Note: the PDK is modified. The flow below ran on IHP SG13G2 with a modified .lib file, in which the cells' delays, pin capacitances and power were randomly rescaled. The results are therefore not those of the original IHP SG13G2. The other PDK files (.lef, .gds, wire RC) are unchanged.

<file path="config.mk">
export PLATFORM = ihp-sg13g2
export DESIGN_NAME = fault_alarm_manager
export DESIGN_NICKNAME = d
export VERILOG_FILES = /design/src/rtl/motor_fault_pkg.sv /design/src/rtl/persist_counter.sv /design/src/rtl/fault_alarm_manager.sv
export SDC_FILE = /design/constraint.sdc
export NUM_CORES = 1
export LEC_CHECK = 0
export BUFFER_PORTS_ARGS = -buffer_cell sg13g2_buf_2
export CORE_MARGIN = 20
export CORE_UTILIZATION = 38
export DETAILED_ROUTE_END_ITERATION = 12
export GPL_TIMING_DRIVEN = 0
export LIB_FILES = /design/modified/sg13g2_stdcell_typ_1p20V_25C.lib
export PLACE_DENSITY = 0.7
export SYNTH_ARGS = -nofsm -noshare
export SYNTH_HDL_FRONTEND = slang
export SYNTH_HIERARCHICAL = 1
export SYNTH_SLANG_ARGS = --single-unit
</file>
<file path="constraint.sdc">
create_clock -name clk -period 3 [get_ports clk]
set_input_delay 0.3 -clock clk [delete_from_list [all_inputs] [get_ports clk]]
set_output_delay 0.3 -clock clk [all_outputs]
set_load 0.05 [all_outputs]
</file>
<file path="src/rtl/motor_fault_pkg.sv">
// Shared definitions for the motor-fault chain: classifier fault codes and the
// alarm manager FSM state encoding.
package motor_fault_pkg;

  localparam logic [1:0] FAULT_NONE    = 2'b00;
  localparam logic [1:0] FAULT_BEARING = 2'b01;
  localparam logic [1:0] FAULT_ROTOR   = 2'b10;
  localparam logic [1:0] FAULT_STATOR  = 2'b11;

  typedef enum logic [1:0] {
    StHealthy    = 2'd0,
    StPending    = 2'd1,
    StFaulted    = 2'd2,
    StRecovering = 2'd3
  } fsm_state_e;

endpackage

</file>
<file path="src/rtl/persist_counter.sv">
// Saturating persistence counter with clear / load-1 / increment controls and a flag
// that is high when the next increment would reach the selected threshold.
module persist_counter #(
  parameter int unsigned W = 6
) (
  input  logic         clk,
  input  logic         rst,
  input  logic         clr,
  input  logic         load1,
  input  logic         inc,
  input  logic [W-1:0] thresh,
  output logic         at_last
);

  logic [W-1:0] count_q, count_d;

  always_comb begin
    count_d = count_q;
    if (clr) begin
      count_d = '0;
    end else if (load1) begin
      count_d = W'(1);
    end else if (inc && (count_q != '1)) begin
      count_d = count_q + W'(1);
    end
  end

  always_ff @(posedge clk or posedge rst) begin
    if (rst) begin
      count_q <= '0;
    end else begin
      count_q <= count_d;
    end
  end

  // Thresholds are always >= 2, so thresh - 1 never underflows.
  assign at_last = (count_q == (thresh - W'(1)));

endmodule

</file>
<file path="src/rtl/fault_alarm_manager.sv">
// Debounces raw classifier fault codes into a confirmed fault state, raises a sticky
// acknowledged alarm, tracks peak RMS while faulted and counts confirmed fault events.
module fault_alarm_manager
  import motor_fault_pkg::*;
#(
  parameter int unsigned CONFIRM_CNT = 16,
  parameter int unsigned CLEAR_CNT   = 32,
  parameter int unsigned CNT_W       = 8
) (
  input  logic             clk,
  input  logic             rst,
  input  logic [1:0]       fault_in,
  input  logic [31:0]      rms_in,
  input  logic             ack,
  output logic [1:0]       fault_state,
  output logic             alarm,
  output logic [1:0]       alarm_code,
  output logic [31:0]      peak_rms,
  output logic [CNT_W-1:0] event_count,
  output logic [1:0]       fsm_state
);

  localparam int unsigned MaxCnt = (CONFIRM_CNT > CLEAR_CNT) ? CONFIRM_CNT : CLEAR_CNT;
  localparam int unsigned CW     = $clog2(MaxCnt) + 1;

  fsm_state_e       state_q, state_d;
  logic [1:0]       cand_q, cand_d;
  logic [1:0]       fs_q, fs_d;
  logic             alarm_q, alarm_d;
  logic [1:0]       code_q, code_d;
  logic [31:0]      peak_q, peak_d;
  logic [CNT_W-1:0] ev_q, ev_d;
  logic             clr, load1, inc, at_last;
  logic [CW-1:0]    thresh;

  // One counter serves both debounce directions; only RECOVERING counts toward clear.
  assign thresh = (state_q == StRecovering) ? CW'(CLEAR_CNT) : CW'(CONFIRM_CNT);

  persist_counter #(
    .W (CW)
  ) u_persist_counter (
    .clk     (clk),
    .rst     (rst),
    .clr     (clr),
    .load1   (load1),
    .inc     (inc),
    .thresh  (thresh),
    .at_last (at_last)
  );

  always_comb begin
    state_d = state_q;
    cand_d  = cand_q;
    fs_d    = fs_q;
    alarm_d = alarm_q;
    code_d  = code_q;
    peak_d  = peak_q;
    ev_d    = ev_q;
    clr     = 1'b0;
    load1   = 1'b0;
    inc     = 1'b0;

    if (ack && alarm_q) begin
      alarm_d = 1'b0;
    end

    case (state_q)
      StHealthy: begin
        if (fault_in != FAULT_NONE) begin
          state_d = StPending;
          cand_d  = fault_in;
          load1   = 1'b1;
        end
      end
      StPending: begin
        if (fault_in == FAULT_NONE) begin
          state_d = StHealthy;
          clr     = 1'b1;
        end else if (fault_in == cand_q) begin
          if (at_last) begin
            // Confirmation overrides a same-edge acknowledge.
            state_d = StFaulted;
            fs_d    = cand_q;
            alarm_d = 1'b1;
            code_d  = cand_q;
            peak_d  = rms_in;
            clr     = 1'b1;
            if (ev_q != '1) begin
              ev_d = ev_q + CNT_W'(1);
            end
          end else begin
            inc = 1'b1;
          end
        end else begin
          cand_d = fault_in;
          load1  = 1'b1;
        end
      end
      StFaulted: begin
        if (rms_in > peak_q) begin
          peak_d = rms_in;
        end
        if (fault_in == FAULT_NONE) begin
          state_d = StRecovering;
          load1   = 1'b1;
        end
      end
      StRecovering: begin
        if ((fault_in == FAULT_NONE) && at_last) begin
          state_d = StHealthy;
          fs_d    = FAULT_NONE;
          clr     = 1'b1;
        end else begin
          if (rms_in > peak_q) begin
            peak_d = rms_in;
          end
          if (fault_in == FAULT_NONE) begin
            inc = 1'b1;
          end else begin
            state_d = StFaulted;
            clr     = 1'b1;
          end
        end
      end
      default: begin
        state_d = StHealthy;
        clr     = 1'b1;
      end
    endcase
  end

  always_ff @(posedge clk or posedge rst) begin
    if (rst) begin
      state_q <= StHealthy;
      cand_q  <= FAULT_NONE;
      fs_q    <= FAULT_NONE;
      alarm_q <= 1'b0;
      code_q  <= FAULT_NONE;
      peak_q  <= '0;
      ev_q    <= '0;
    end else begin
      state_q <= state_d;
      cand_q  <= cand_d;
      fs_q    <= fs_d;
      alarm_q <= alarm_d;
      code_q  <= code_d;
      peak_q  <= peak_d;
      ev_q    <= ev_d;
    end
  end

  assign fault_state = fs_q;
  assign alarm       = alarm_q;
  assign alarm_code  = code_q;
  assign peak_rms    = peak_q;
  assign event_count = ev_q;
  assign fsm_state   = state_q;

endmodule

</file>
<file path="ihp-sg13g2_excerpts/config.mk">
# Excerpt of ihp-sg13g2/config.mk
# A value set with ?= is a default, which the design's own settings replace.
export DONT_USE_CELLS += \
sg13g2_lgcp_1 \
sg13g2_sighold \
sg13g2_slgcp_1 \
sg13g2_dfrbp_2
export MIN_ROUTING_LAYER    ?= Metal2
export MAX_ROUTING_LAYER    ?= Metal5
</file>
<file path="ihp-sg13g2_excerpts/tech.lef">
# Excerpt of ihp-sg13g2/lef/sg13g2_tech.lef
LAYER Metal2
  TYPE ROUTING ;
  DIRECTION VERTICAL ;
  PITCH 0.48 ;
  WIDTH 0.20 ;
END Metal2
LAYER Metal3
  TYPE ROUTING ;
  DIRECTION HORIZONTAL ;
  PITCH 0.42 ;
  WIDTH 0.20 ;
END Metal3
LAYER Metal4
  TYPE ROUTING ;
  DIRECTION VERTICAL ;
  PITCH 0.48 ;
  WIDTH 0.20 ;
END Metal4
LAYER Metal5
  TYPE ROUTING ;
  DIRECTION HORIZONTAL ;
  PITCH 0.42 ;
  WIDTH 0.20 ;
END Metal5
# Excerpt of ihp-sg13g2/lef/sg13g2_stdcell.lef
SITE CoreSite
  CLASS CORE ;
  SIZE 0.48 BY 3.78 ;
END CoreSite
</file>
<file path="ihp-sg13g2_excerpts/setRC.tcl">
# Excerpt of ihp-sg13g2/setRC.tcl
# kohm/um and pF/um, for estimates until the routed wires are extracted.
set_layer_rc -layer Metal2 -resistance 2.53519E-03 -capacitance 1.69121E-04
set_layer_rc -layer Metal3 -resistance 1.54329E-03 -capacitance 1.82832E-04
set_layer_rc -layer Metal4 -resistance 6.31424E-04 -capacitance 1.66454E-04
set_layer_rc -layer Metal5 -resistance 6.84051E-04 -capacitance 8.57431E-05
set_wire_rc -signal -resistance 2.07259E-03 -capacitance 1.73072E-04
set_wire_rc -clock -resistance 2.48603E-03 -capacitance 1.44812E-04
</file>
<file path="ihp-sg13g2_excerpts/modified/cells.lib">
/* modified .lib: these are not the original PDK's values */
/* Excerpt of the modified library that the flow read. Cells: for some kinds of gate, the type with
   the most total area after synthesis. It also covers part of the worst setup path after layout.
   Delay tables are given for some arcs of that path, cut to the rows and columns near its slews and
   loads. Where several tables fit an arc's edges, the slowest sets its delay; tables that set no
   delay on this path are left out. Further tables are examples, with their first few index points
   only. Everything else is left out. */
/* /design/modified/sg13g2_stdcell_typ_1p20V_25C.lib (modified) */
library (sg13g2_stdcell_typ_1p20V_25C) {
  delay_model : table_lookup;
  capacitive_load_unit (1,pf);
  leakage_power_unit : "1pW";
  time_unit : "1ns";
  voltage_unit : "1V";
  nom_voltage : 1.2;
  power_lut_template (POWER_7x7ds1) {
    variable_1 : input_transition_time;
    variable_2 : total_output_net_capacitance;
  }
  lu_table_template (TIMING_DELAY_7x7ds1) {
    variable_1 : input_net_transition;
    variable_2 : total_output_net_capacitance;
  }
  power_lut_template (passive_POWER_7x1ds1) {
    variable_1 : input_transition_time;
  }
  cell (sg13g2_a21oi_1) {
    area : 9.072;
    cell_leakage_power : 42.3565;
    pin (Y) {
      direction : "output";
      function : "!((A1*A2)+B1)";
      max_capacitance : 0.3;
      timing () {
        related_pin : "A1";
        timing_sense : negative_unate;
        timing_type : combinational;
        cell_fall (TIMING_DELAY_7x7ds1) {
          index_1 ("0.0186, 0.0966");
          index_2 ("0.001, 0.0234, 0.039");
          values ( \
            "0.0327744, 0.11145, 0.164591", \
            "0.0569651, 0.146318, 0.19994" \
          );
        }
      }
    }
    pin (A1) {
      direction : "input";
      capacitance : 0.00343587;
      rise_capacitance : 0.00340395;
      fall_capacitance : 0.00346779;
    }
    pin (A2) {
      direction : "input";
      capacitance : 0.00347642;
      rise_capacitance : 0.00352923;
      fall_capacitance : 0.0034236;
    }
    pin (B1) {
      direction : "input";
      capacitance : 0.00328125;
      rise_capacitance : 0.00336163;
      fall_capacitance : 0.00320088;
    }
  }
  cell (sg13g2_and2_1) {
    area : 9.072;
    cell_leakage_power : 112.84;
    pin (X) {
      direction : "output";
      function : "(A*B)";
      max_capacitance : 0.3;
      timing () {
        related_pin : "B";
        timing_sense : positive_unate;
        timing_type : combinational;
        cell_rise (TIMING_DELAY_7x7ds1) {
          index_1 ("0.0966, 0.174, 0.3294");
          index_2 ("0.001, 0.0234");
          values ( \
            "0.1028, 0.173128", \
            "0.124089, 0.195627", \
            "0.154797, 0.228884" \
          );
        }
      }
    }
    pin (A) {
      direction : "input";
      capacitance : 0.0019832;
      rise_capacitance : 0.00198461;
      fall_capacitance : 0.00198178;
    }
    pin (B) {
      direction : "input";
      capacitance : 0.00197817;
      rise_capacitance : 0.00201981;
      fall_capacitance : 0.00193654;
    }
  }
  cell (sg13g2_buf_1) {
    area : 7.2576;
    pin (X) {
      direction : "output";
      function : "A";
      max_capacitance : 0.3;
      timing () {
        related_pin : "A";
        timing_sense : positive_unate;
        timing_type : combinational;
        cell_rise (TIMING_DELAY_7x7ds1) {
          index_1 ("0.0186, 0.0966, 0.174");
          index_2 ("0.001, 0.0234, 0.039");
          values ( \
            "0.0273355, 0.0634233, 0.0873901", \
            "0.0456359, 0.0820754, 0.106081", \
            "0.0570834, 0.0939284, 0.117889" \
          );
        }
      }
    }
    pin (A) {
      direction : "input";
      capacitance : 0.00169754;
      rise_capacitance : 0.00171955;
      fall_capacitance : 0.00167554;
    }
  }
  cell (sg13g2_buf_8) {
    area : 23.5872;
    cell_leakage_power : 304.784;
    pin (X) {
      direction : "output";
      function : "A";
      max_capacitance : 2.4;
    }
    pin (A) {
      direction : "input";
      capacitance : 0.00642433;
      rise_capacitance : 0.00653164;
      fall_capacitance : 0.00631704;
    }
  }
  cell (sg13g2_dfrbpq_1) {
    area : 48.9888;
    cell_leakage_power : 239.943;
    pin (Q) {
      direction : "output";
      function : "IQ";
      max_capacitance : 0.3;
      timing () {
        related_pin : "CLK";
        timing_sense : non_unate;
        timing_type : rising_edge;
        cell_rise (TIMING_DELAY_7x7ds1) {
          index_1 ("0.0186, 0.0966");
          index_2 ("0.001, 0.0234, 0.039");
          values ( \
            "0.110982, 0.157305, 0.188059", \
            "0.137657, 0.184388, 0.215225" \
          );
        }
      }
    }
    pin (CLK) {
      direction : "input";
      capacitance : 0.00252041;
      rise_capacitance : 0.00270211;
      fall_capacitance : 0.00230842;
      internal_power () {
        rise_power (passive_POWER_7x1ds1) {
          index_1 ("0.0186, 0.0966");
          values ( \
            "0.0146922, 0.0141785" \
          );
        }
      }
    }
    pin (D) {
      direction : "input";
      capacitance : 0.00129185;
      rise_capacitance : 0.00128267;
      fall_capacitance : 0.00130105;
    }
    pin (RESET_B) {
      direction : "input";
      capacitance : 0.00462886;
      rise_capacitance : 0.0046379;
      fall_capacitance : 0.00462133;
    }
    ff (IQ,IQN) {
      clear : "RESET_B'";
      clocked_on : "CLK";
      next_state : "D";
    }
  }
  cell (sg13g2_inv_1) {
    area : 5.4432;
    cell_leakage_power : 46.6224;
    pin (Y) {
      direction : "output";
      function : "!(A)";
      max_capacitance : 0.3;
      timing () {
        related_pin : "A";
        timing_sense : negative_unate;
        timing_type : combinational;
        cell_rise (TIMING_DELAY_7x7ds1) {
          index_1 ("0.0186, 0.0966, 0.174");
          index_2 ("0.001, 0.0234, 0.039");
          values ( \
            "0.0146009, 0.0602768, 0.0909773", \
            "0.0282817, 0.0904391, 0.122363", \
            "0.0351161, 0.114331, 0.149978" \
          );
        }
      }
    }
    pin (A) {
      direction : "input";
      capacitance : 0.00249468;
      rise_capacitance : 0.0025397;
      fall_capacitance : 0.00244967;
    }
  }
  cell (sg13g2_mux2_1) {
    area : 18.144;
    cell_leakage_power : 145.34;
    pin (X) {
      direction : "output";
      function : "(!S*A0)+(S*A1)";
      max_capacitance : 0.3;
      timing () {
        related_pin : "A0";
        timing_sense : positive_unate;
        timing_type : combinational;
        cell_rise (TIMING_DELAY_7x7ds1) {
          index_1 ("0.0186, 0.0966, 0.174");
          index_2 ("0.001, 0.0234");
          values ( \
            "0.068431, 0.1296", \
            "0.0991918, 0.160649", \
            "0.120124, 0.182355" \
          );
        }
      }
      internal_power () {
        related_pin : "S";
        rise_power (POWER_7x7ds1) {
          index_1 ("0.0186, 0.0966");
          index_2 ("0.001, 0.0234, 0.039");
          values ( \
            "0.00889523, 0.00926822, 0.00929517", \
            "0.00880572, 0.0091598, 0.00921703" \
          );
        }
      }
    }
    pin (A0) {
      direction : "input";
      capacitance : 0.00214102;
      rise_capacitance : 0.00217372;
      fall_capacitance : 0.00210832;
    }
    pin (A1) {
      direction : "input";
      capacitance : 0.00222115;
      rise_capacitance : 0.00225371;
      fall_capacitance : 0.00218859;
    }
    pin (S) {
      direction : "input";
      capacitance : 0.00388874;
      rise_capacitance : 0.00392437;
      fall_capacitance : 0.0038531;
    }
  }
  cell (sg13g2_nand2_1) {
    area : 7.2576;
    pin (Y) {
      direction : "output";
      function : "!(A*B)";
      max_capacitance : 0.3;
      timing () {
        related_pin : "B";
        timing_sense : negative_unate;
        timing_type : combinational;
        cell_fall (TIMING_DELAY_7x7ds1) {
          index_1 ("0.174, 0.3294, 0.6408");
          index_2 ("0.001, 0.0234");
          values ( \
            "0.0643549, 0.170832", \
            "0.0803298, 0.2154", \
            "0.101551, 0.284747" \
          );
        }
      }
    }
    pin (A) {
      direction : "input";
      capacitance : 0.00320338;
      rise_capacitance : 0.00324968;
      fall_capacitance : 0.00315708;
    }
    pin (B) {
      direction : "input";
      capacitance : 0.00330571;
      rise_capacitance : 0.00343659;
      fall_capacitance : 0.00317482;
    }
  }
  cell (sg13g2_nand2b_1) {
    area : 9.072;
    cell_leakage_power : 63.0228;
    pin (Y) {
      direction : "output";
      function : "!(!A_N*B)";
      max_capacitance : 0.3;
      internal_power () {
        related_pin : "B";
        rise_power (POWER_7x7ds1) {
          index_1 ("0.0186, 0.0966, 0.174");
          index_2 ("0.001, 0.0234");
          values ( \
            "0.00238338, 0.00256201", \
            "0.00221461, 0.00240813", \
            "0.00236672, 0.00233774" \
          );
        }
      }
    }
    pin (A_N) {
      direction : "input";
      capacitance : 0.00248882;
      rise_capacitance : 0.00252203;
      fall_capacitance : 0.00245561;
    }
    pin (B) {
      direction : "input";
      capacitance : 0.00335816;
      rise_capacitance : 0.00348952;
      fall_capacitance : 0.00322681;
    }
  }
  cell (sg13g2_nor2b_1) {
    area : 9.072;
    cell_leakage_power : 70.3393;
    pin (Y) {
      direction : "output";
      function : "!(A+!B_N)";
      max_capacitance : 0.3;
    }
    pin (A) {
      direction : "input";
      capacitance : 0.00301118;
      rise_capacitance : 0.0030873;
      fall_capacitance : 0.00293507;
    }
    pin (B_N) {
      direction : "input";
      capacitance : 0.00233391;
      rise_capacitance : 0.00236501;
      fall_capacitance : 0.00230281;
    }
  }
  cell (sg13g2_nor4_2) {
    area : 21.7728;
    pin (Y) {
      direction : "output";
      function : "!(A+B+C+D)";
      max_capacitance : 0.6;
      timing () {
        related_pin : "D";
        timing_sense : negative_unate;
        timing_type : combinational;
        cell_rise (TIMING_DELAY_7x7ds1) {
          index_1 ("0.0966, 0.174, 0.3294");
          index_2 ("0.001, 0.0468, 0.078");
          values ( \
            "0.0822103, 0.347254, 0.523408", \
            "0.0991895, 0.373194, 0.549177", \
            "0.122939, 0.42787, 0.604898" \
          );
        }
      }
    }
    pin (A) {
      direction : "input";
      capacitance : 0.00593165;
      rise_capacitance : 0.00586312;
      fall_capacitance : 0.00600016;
    }
    pin (B) {
      direction : "input";
      capacitance : 0.00588867;
      rise_capacitance : 0.0058708;
      fall_capacitance : 0.00590654;
    }
    pin (C) {
      direction : "input";
      capacitance : 0.00584222;
      rise_capacitance : 0.00587115;
      fall_capacitance : 0.00581329;
    }
    pin (D) {
      direction : "input";
      capacitance : 0.00569999;
      rise_capacitance : 0.00589024;
      fall_capacitance : 0.00550974;
    }
  }
  cell (sg13g2_o21ai_1) {
    area : 9.072;
    cell_leakage_power : 102.578;
    pin (Y) {
      direction : "output";
      function : "!((A1+A2)*B1)";
      max_capacitance : 0.3;
      timing () {
        related_pin : "A1";
        timing_sense : negative_unate;
        timing_type : combinational;
        cell_rise (TIMING_DELAY_7x7ds1) {
          index_1 ("0.0186, 0.0966");
          index_2 ("0.001, 0.0234");
          values ( \
            "0.043447, 0.145358", \
            "0.0619764, 0.166421" \
          );
        }
      }
    }
    pin (A1) {
      direction : "input";
      capacitance : 0.00364127;
      rise_capacitance : 0.00374131;
      fall_capacitance : 0.00354123;
    }
    pin (A2) {
      direction : "input";
      capacitance : 0.00360785;
      rise_capacitance : 0.00380974;
      fall_capacitance : 0.00340595;
    }
    pin (B1) {
      direction : "input";
      capacitance : 0.0034664;
      rise_capacitance : 0.00356359;
      fall_capacitance : 0.00336921;
    }
  }
  cell (sg13g2_or3_1) {
    area : 12.7008;
    cell_leakage_power : 63.4;
    pin (X) {
      direction : "output";
      function : "(A+B+C)";
      max_capacitance : 0.3;
      timing () {
        related_pin : "A";
        timing_sense : positive_unate;
        timing_type : combinational;
        cell_rise (TIMING_DELAY_7x7ds1) {
          index_1 ("0.0186, 0.0966");
          index_2 ("0.001, 0.0234, 0.039");
          values ( \
            "0.0645564, 0.132197, 0.175907", \
            "0.105442, 0.173477, 0.217147" \
          );
        }
      }
    }
    pin (A) {
      direction : "input";
      capacitance : 0.00249046;
      rise_capacitance : 0.00250062;
      fall_capacitance : 0.00248031;
    }
    pin (B) {
      direction : "input";
      capacitance : 0.00242652;
      rise_capacitance : 0.0024618;
      fall_capacitance : 0.00239124;
    }
    pin (C) {
      direction : "input";
      capacitance : 0.00230696;
      rise_capacitance : 0.00239941;
      fall_capacitance : 0.00221451;
    }
  }
  cell (sg13g2_tielo) {
    area : 7.2576;
    cell_leakage_power : 27.1886;
    pin (L_LO) {
      direction : "output";
      function : "0";
    }
  }
  cell (sg13g2_xnor2_1) {
    area : 14.5152;
    cell_leakage_power : 89.5928;
    pin (Y) {
      direction : "output";
      function : "!(A^B)";
      max_capacitance : 0.3;
      timing () {
        related_pin : "B";
        timing_sense : positive_unate;
        timing_type : combinational;
        when : "A";
        cell_fall (TIMING_DELAY_7x7ds1) {
          index_1 ("0.0186, 0.0966");
          index_2 ("0.001, 0.0234");
          values ( \
            "0.0647459, 0.146871", \
            "0.0935622, 0.177859" \
          );
        }
      }
    }
    pin (A) {
      direction : "input";
      capacitance : 0.00511583;
      rise_capacitance : 0.00514603;
      fall_capacitance : 0.00508563;
    }
    pin (B) {
      direction : "input";
      capacitance : 0.00463036;
      rise_capacitance : 0.00464975;
      fall_capacitance : 0.00461098;
    }
  }
}
</file>
# results with the modified .lib
Yosys cells after proc, flatten, opt, wreduce, memory -nomap -nowiden:

Cells that the tools add are included.

* bits of input ports: 37
* output and inout port bits: 47
* register bits: 55
* word-level logic and storage cells: 95

* $lt $le $gt $ge: 1
* bitwise operators: 1
* add/sub/neg operators: 3
* equal/unequal tests: 18
* reductions and logical operators: 16
* muxes and demuxes: 48

Operators by type and width (count)
* $mux 32: 5
* $pmux 32 s3: 1
* $gt 32x32->1: 1
* $mux 2: 14
* $mux 6: 4
* $reduce_and 5->1: 4
* $mux 1: 18
* $ne 2x2->1 const B: 7
* $add 8x1->8 const B: 1
* $ne 8x8->1 const B: 1
* $pmux 2 s2: 2
* $pmux 2 s4: 1
* $reduce_and 4->1: 2
* $add 6x1->6 const B: 1
* $eq 6x6->1: 1
* $ne 3x3->1 const B: 2
* $ne 6x6->1 const B: 1
* $reduce_bool 2->1: 3
* $reduce_bool 3->1: 2
* $sub 6x1->6 const B: 1
* $eq 2x2->1 const B: 2
* $logic_not 2->1: 2
* $pmux 1 s2: 2
* $logic_and 1x1->1: 3
* other kinds (6): 6

Logic depth before layout (Yosys ltp):

* depth in word-level cells: 12
* depth in mapped cells: 16
* depth with buffers taken out: 12

Cells and area by module:

Netlist, hierarchy kept.

By module, submodules not included
* fault_alarm_manager: cells an instance 289, area each 5074.8 um^2, seq. area each 2400.5 um^2, instances 1
* persist_counter: cells an instance 62, area each 851.0 um^2, seq. area each 293.9 um^2, instances 1

Worst setup path after synthesis:

Ideal clock, no wire load.

* path kind: flip-flop to flip-flop
* start point: register state_q[1] (netlist: fsm_state[1])
* end point: register ev_q[5] (netlist: event_count[5])
* setup slack: 1.207 ns
* stages on the path, launching flop included: 14
* library setup time: 0.089 ns
* data arrival time: 1.705 ns
* buffers on the path: 2
* clock period less this slack: 1.793 ns
* data required time: 2.911 ns
* cell sequence: dfrbpq_1 > buf_1 > buf_1 > and2_1 > xor2_1 > and2_1 > a21oi_1 > a221oi_1 > nand2_1 > nor4_2 > nand2_1 > nor2_1 > nand3_1 > xnor2_1

* longest elaborated chain between the ends: 5
* elaborated cells between the ends (all ways): 6
* those cells by class: add/sub: 1; eq/ne: 3; mux: 1; reduce/logical: 1

Ends and longest elaborated chain
* start: declaration: RTL line fault_alarm_manager.sv:26 `fsm_state_e state_q, state_d;`
* start signal: assignment: RTL line fault_alarm_manager.sv:134 `state_q <= StHealthy;`
* start signal: assignment: RTL line fault_alarm_manager.sv:142 `state_q <= state_d;`
* $eq 2x2->1: RTL line fault_alarm_manager.sv:37 `assign thresh = (state_q == StRecovering) ? CW'(CLEAR_CNT) : CW'(CONFIRM_CNT);`
* $mux 6: RTL line fault_alarm_manager.sv:37
* named net thresh[5]: RTL line fault_alarm_manager.sv:34 `logic [CW-1:0] thresh;`
* $sub 6x1->6: RTL line persist_counter.sv:37 `assign at_last = (count_q == (thresh - W'(1)));`
* $eq 6x6->1: RTL line persist_counter.sv:37
* named net at_last: RTL line fault_alarm_manager.sv:33 `logic clr, load1, inc, at_last;`
* $reduce_and 5->1 (no line)
* end signal: assignment: RTL line fault_alarm_manager.sv:148 `ev_q <= ev_d;`
* end: declaration: RTL line fault_alarm_manager.sv:32 `logic [CNT_W-1:0] ev_q, ev_d;`

The timed path passes the listed nets, and every way through them passes these cells.
A chain may end at the register's enable or synchronous reset.

Final worst setup path:

Same ends and word-level chain as after synthesis.

Use of the excerpt's cells after synthesis:

Instances and area
* dfrbpq_1: count 55, area of all instances 2694.4 um^2
* mux2_1: count 30, area of all instances 544.3 um^2
* nand2b_1: count 29, area of all instances 263.1 um^2
* xnor2_1: count 18, area of all instances 261.3 um^2
* o21ai_1: count 24, area of all instances 217.7 um^2
* a21oi_1: count 16, area of all instances 145.2 um^2
* nor2b_1: count 16, area of all instances 145.2 um^2
* inv_1: count 26, area of all instances 141.5 um^2
* nor4_2: count 5, area of all instances 108.9 um^2
* buf_8: count 4, area of all instances 94.3 um^2
* nand2_1: count 13, area of all instances 94.3 um^2
* and2_1: count 9, area of all instances 81.6 um^2
* buf_1: count 4, area of all instances 29.0 um^2
* or3_1: count 1, area of all instances 12.7 um^2
* tielo: count 1, area of all instances 7.3 um^2
* other types (17): count 100, area of all instances 1084.9 um^2
* all cells: count 351, area of all instances 5925.8 um^2

Worst setup path after layout, arc by arc:

Loads are pin plus wire capacitance. Wire resistance can move a delay away from a plain table lookup.

* path kind: flip-flop to flip-flop
* clock arrival at the launching flip-flop: 0.1163 ns

Arc by arc
* dfrbpq_1: arc CLK -> Q, edge in and out rise -> rise, wire delay to the input 0.0000 ns, input transition 0.0274 ns, fanout 2, load 0.0048 pF, cell delay 0.1218 ns
* buf_1: arc A -> X, edge in and out rise -> rise, wire delay to the input 0.0000 ns, input transition 0.0217 ns, fanout 6, load 0.0351 pF, cell delay 0.0819 ns
* buf_1: arc A -> X, edge in and out rise -> rise, wire delay to the input 0.0004 ns, input transition 0.0818 ns, fanout 3, load 0.0124 pF, cell delay 0.0607 ns
* buf_1: arc A -> X, edge in and out rise -> rise, wire delay to the input 0.0000 ns, input transition 0.0330 ns, fanout 8, load 0.0378 pF, cell delay 0.0886 ns
* and2_1: arc A -> X, edge in and out rise -> rise, wire delay to the input 0.0006 ns, input transition 0.0875 ns, fanout 2, load 0.0093 pF, cell delay 0.1217 ns
* xor2_1: arc B -> X, edge in and out rise -> rise, wire delay to the input 0.0001 ns, input transition 0.0512 ns, fanout 3, load 0.0128 pF, cell delay 0.1404 ns
* and2_1: arc B -> X, edge in and out rise -> rise, wire delay to the input 0.0001 ns, input transition 0.1162 ns, fanout 1, load 0.0074 pF, cell delay 0.1282 ns
* a21oi_1: arc A1 -> Y, edge in and out rise -> fall, wire delay to the input 0.0001 ns, input transition 0.0440 ns, fanout 1, load 0.0092 pF, cell delay 0.0707 ns
* a221oi_1: arc A1 -> Y, edge in and out fall -> rise, wire delay to the input 0.0001 ns, input transition 0.0610 ns, fanout 5, load 0.0222 pF, cell delay 0.2600 ns
* nand2_1: arc B -> Y, edge in and out rise -> fall, wire delay to the input 0.0001 ns, input transition 0.2753 ns, fanout 2, load 0.0124 pF, cell delay 0.1384 ns
* nor4_2: arc D -> Y, edge in and out fall -> rise, wire delay to the input 0.0001 ns, input transition 0.0974 ns, fanout 2, load 0.0123 pF, cell delay 0.1480 ns
* buf_1: arc A -> X, edge in and out rise -> rise, wire delay to the input 0.0001 ns, input transition 0.1561 ns, fanout 8, load 0.0337 pF, cell delay 0.1068 ns
* nand2_1: arc A -> Y, edge in and out rise -> fall, wire delay to the input 0.0002 ns, input transition 0.0788 ns, fanout 2, load 0.0088 pF, cell delay 0.0742 ns
* nor2_1: arc B -> Y, edge in and out fall -> rise, wire delay to the input 0.0000 ns, input transition 0.0596 ns, fanout 3, load 0.0156 pF, cell delay 0.1312 ns
* nand3_1: arc C -> Y, edge in and out rise -> fall, wire delay to the input 0.0001 ns, input transition 0.1389 ns, fanout 1, load 0.0057 pF, cell delay 0.1068 ns
* xnor2_1: arc B -> Y, edge in and out fall -> fall, wire delay to the input 0.0000 ns, input transition 0.0668 ns, fanout 1, load 0.0026 pF, cell delay 0.0886 ns

* data arrival time: 1.9866 ns
* data required time: 3.0338 ns
* setup slack: 1.0472 ns

# results with the modified .lib
==> flow_metrics.py <==
metrics = {
    "die": {
        "die_area_um2": 27180,
        "dieHeight_um": 164.9,
        "start_util_pct": 39.41,
        "core_region_area_um2": 15040,
        "die_x_um": 164.9,
        "nWellTaps": 0,
        "placementRows": 32,
        "io-pin-count": 84,
    },
    "synthesis": {
        "ys_warn_count": 4,
        "synth_seq_cells": 55,
        "syn_inst": 351,
        "yosys.area.top_type": "dfrbpq_1",
        "synth.distinct_cells": 32,
        "avgSynthCellArea_um2": 16.88,
        "netlist.area_leader.share_pct": 45.47,
        "synth_area_leaders": "dfrbpq_1 (45%), mux2_1 (9.2%), nand2b_1 (4.4%)",
        "yosysSeqAreaShare_pct": 45.47,
        "syn_area_um2": 5926,
    },
    "final_layout": {
        "fill_cells": 930,
        "drive_gt1_share_pct": 22.67,
        "layout_commonest_cell": "buf_2",
        "seqCellArea_um2": 2694,
        "final_cell_mix": "buf_2 (85), dfrbpq_1 (55), mux2_1 (30)",
        "final_cell_count_no_fill": 472,
        "multi_input_comb_area_um2": 2927,
        "n_antenna_cell": 0,
        "nets": 510,
        "syn_to_final_growth_pct": 18.43,
    },
    "pwr": {
        "pwr-share-clk_pct": 9.1,
        "powerDensity_nw_per_um2": 463.9,
        "pwr-share-comb_pct": 33.9,
        "p_sw_share_pct": 27.99,
        "power_mw": 3.256,
        "p_sw_uw": 911.3,
        "cellInternalPower_mw": 2.344,
        "p_leak_nw": 251.1,
        "vdd_drop_max_v": 0.003986,
        "p_seq_share_pct": 57.0,
    },
    "grt": {
        "grtUsageTotal_pct": 5.983,
        "grt_antenna_before_repair": 0,
        "grt_pass1_vias": 2792,
        "grt_pass1_wl_um": 18130,
        "grt-ovfl-total": 0,
        "grt_max_degree": 9,
    },
    "sta": {
        "fin_worst_skew_ns": 0.004595,
        "period_needed_ns": 1.953,
        "slew_headroom_pct": 87.32,
        "drv_fanout": 0,
        "fmax_ghz": 0.5121,
        "setup_viol": 0,
        "setup_tns_ns": 0,
        "worstMarginPinSlew_ns": 0.3180,
        "whs_ns": 0.1974,
        "slew_viol_final": 0,
        "rsz0062_at_grt": "false",
        "finalCritPeriodShare_pct": 65.09,
        "final-hold-violation-count": 0,
        "fin_ws_ns": 1.047,
    },
    "clocking": {
        "post_cts_resized": 0,
        "cts.sinks": 55,
        "clock_latency_ns": 0.12,
        "cts_buffer_depth": 2,
        "clk_pin_slew_ns": 0.03,
        "post-cts-setup-buffer-count": 0,
        "numCtsBuffers": 9,
        "hold_buffers": 0,
        "cts_tree": "built",
        "cts_root_buf": "buf_4",
        "htreeDepth": 3,
    },
    "place": {
        "dp_cells": 462,
        "dpl.hpwl_um": 9435,
        "gp_congestion": 0.5377,
        "port_buffers": 83,
        "place_ws_ns": 1.062,
    },
    "setup_path": {
        "critPathBufInv": 4,
        "crit_slowest_cell": "a221oi_1",
        "worstPathCellList": "buf_1 -> buf_1 -> buf_1 -> and2_1 -> xor2_1 -> and2_1 -> a21oi_1 -> a221oi_1 -> nand2_1 -> nor4_2 -> buf_1 -> nand2_1 -> nor2_1 -> nand3_1 -> xnor2_1",
        "crit_path_end_kind": "flop",
        "required_ns": 3.03,
        "path_max_fanout": 8,
        "cp.arrival_ns": 1.99,
        "critical_path_class": "flop to flop",
        "cpMostUsedCell": "buf_1",
        "startpoint_type": "flop",
        "cpPeakStageDelay_ns": 0.26,
        "cp_top_family": "simple AND/OR/NAND/NOR gates",
    },
    "outcome": {
        "status": "finished, final reports clean",
    },
    "worst_hold_path": {
        "min_path_type": "flop to flop",
    },
    "detailed_routing": {
        "drt_iter0_markers": 88,
        "dr.pass1.iters": 4,
        "routed_wl_um": 11680,
        "drc": 0,
        "vias": 2660,
        "ant_nets": 0,
        "vias_per_cell": 5.636,
        "routedWlPerCell_um": 24.74,
    },
    "run": {
        "maxCapViolCount": 0,
    },
}
==> worst paths after layout <==
path                                      startpoint                                  endpoint  slack, ns  cells past startpoint
hold / removal             alarm_code[0]$_DFFE_PP0P_                 alarm_code[0]$_DFFE_PP0P_       0.20                      2
min in group asynchronous                        rst  u_persist_counter/count_q[5]$_DFFE_PP0P_       0.39                      2
setup reg to reg            fsm_state[1]$_DFFE_PP0P_                event_count[5]$_DFFE_PP0P_       1.05                     15
max in group asynchronous                        rst                event_count[3]$_DFFE_PP0P_       2.31                      5
setup / recovery            fsm_state[1]$_DFFE_PP0P_                event_count[5]$_DFFE_PP0P_       1.05                     15
hold reg to reg            alarm_code[0]$_DFFE_PP0P_                 alarm_code[0]$_DFFE_PP0P_       0.20                      2
==> state kept, by name, indices dropped and copies added (netlist names) <==
signal	cells
alarm	1
alarm_code	2
cand_q	2
event_count	8
fault_state	2
fsm_state	2
peak_rms	32
u_persist_counter/count_q	6
==> layer usage <==
layer	routed length [um]	GRT usage, %	part of all wire, %
Metal3	4921	9.152	42
Metal5	0	0	0
Metal4	132	0.05080	1.1
Metal2	6624	15.46	57
==> synthesized netlist by cell type (all sizes together) <==
| cell | count |
|---|---|
| dfrbpq | 55 |
| mux2 | 32 |
| nand2b | 29 |
| inv | 26 |
| o21ai | 24 |
| xnor2 | 18 |
| nor2 | 17 |
| a21oi | 16 |
| nand3 | 16 |
| nor2b | 16 |
| xor2 | 16 |
| nor3 | 15 |
| nand2 | 14 |
| buf | 11 |
| nand4 | 11 |
| and2 | 9 |
| a221oi | 6 |
| nor4 | 6 |
| nand3b | 5 |
| a22oi | 2 |
| and3 | 2 |
| a21o | 1 |
| and4 | 1 |
| or2 | 1 |
| or3 | 1 |
| tielo | 1 |
==> tightest hold or removal path: cells and delay by family, from the launching register on <==
kind | cells | cell delay [ns]
compound gates | 1 | 0.03
flops | 1 | 0.12
buf+inv | 1 | 0.02
==> power by group through the flow <==
stage	clock network, mW	logic, mW	registers (mW)
floorplan	0	0.455	2.18
global placement	0	1.10	1.85
detailed placement	0	1.12	1.87
CTS	0.309	1.12	1.86
global route	0.334	1.18	1.88
finish	0.297	1.10	1.86
==> metrics by stage <==
| stage | utilization [%] | cell area, um^2 |
|---|---|---|
| 6_report | 46.67 | 7018 |
| 2_1_floorplan | - | 6035 |
| 4_1_cts | 46.67 | 7018 |
| 5_1_grt | 46.67 | 7018 |
| 3_5_place_dp | 45.77 | 6882 |
| 3_3_place_gp | 45.14 | 6788 |
==> layout make-up <==
cell class / count / share of cell area (%)
multi-input cells: 258 / 41.70
flip-flops and latches: 55 / 38.39
repair buffers: 96 / 12.07
plain buffers: 11 / 2.223
inverters: 26 / 2.017
clock buffers: 9 / 1.861
tie cells: 16 / 1.655
clock inverters: 1 / 0.07756
==> logic make-up (layout without fill, tap and decap cells) <==
logic type      count (synthesis)  in the layout  share of synthesized area (%)
flops                          55             55                          45.47
other cells                     1             16                         0.1225
simple gates                  143            143                          23.03
mux                            32             32                          9.859
xor+xnor                       34             34                          8.328
compound gates                 49             49                          8.174
buf+inv                        37            143                          5.021
Note: power is estimated with default switching activity, not from simulation.
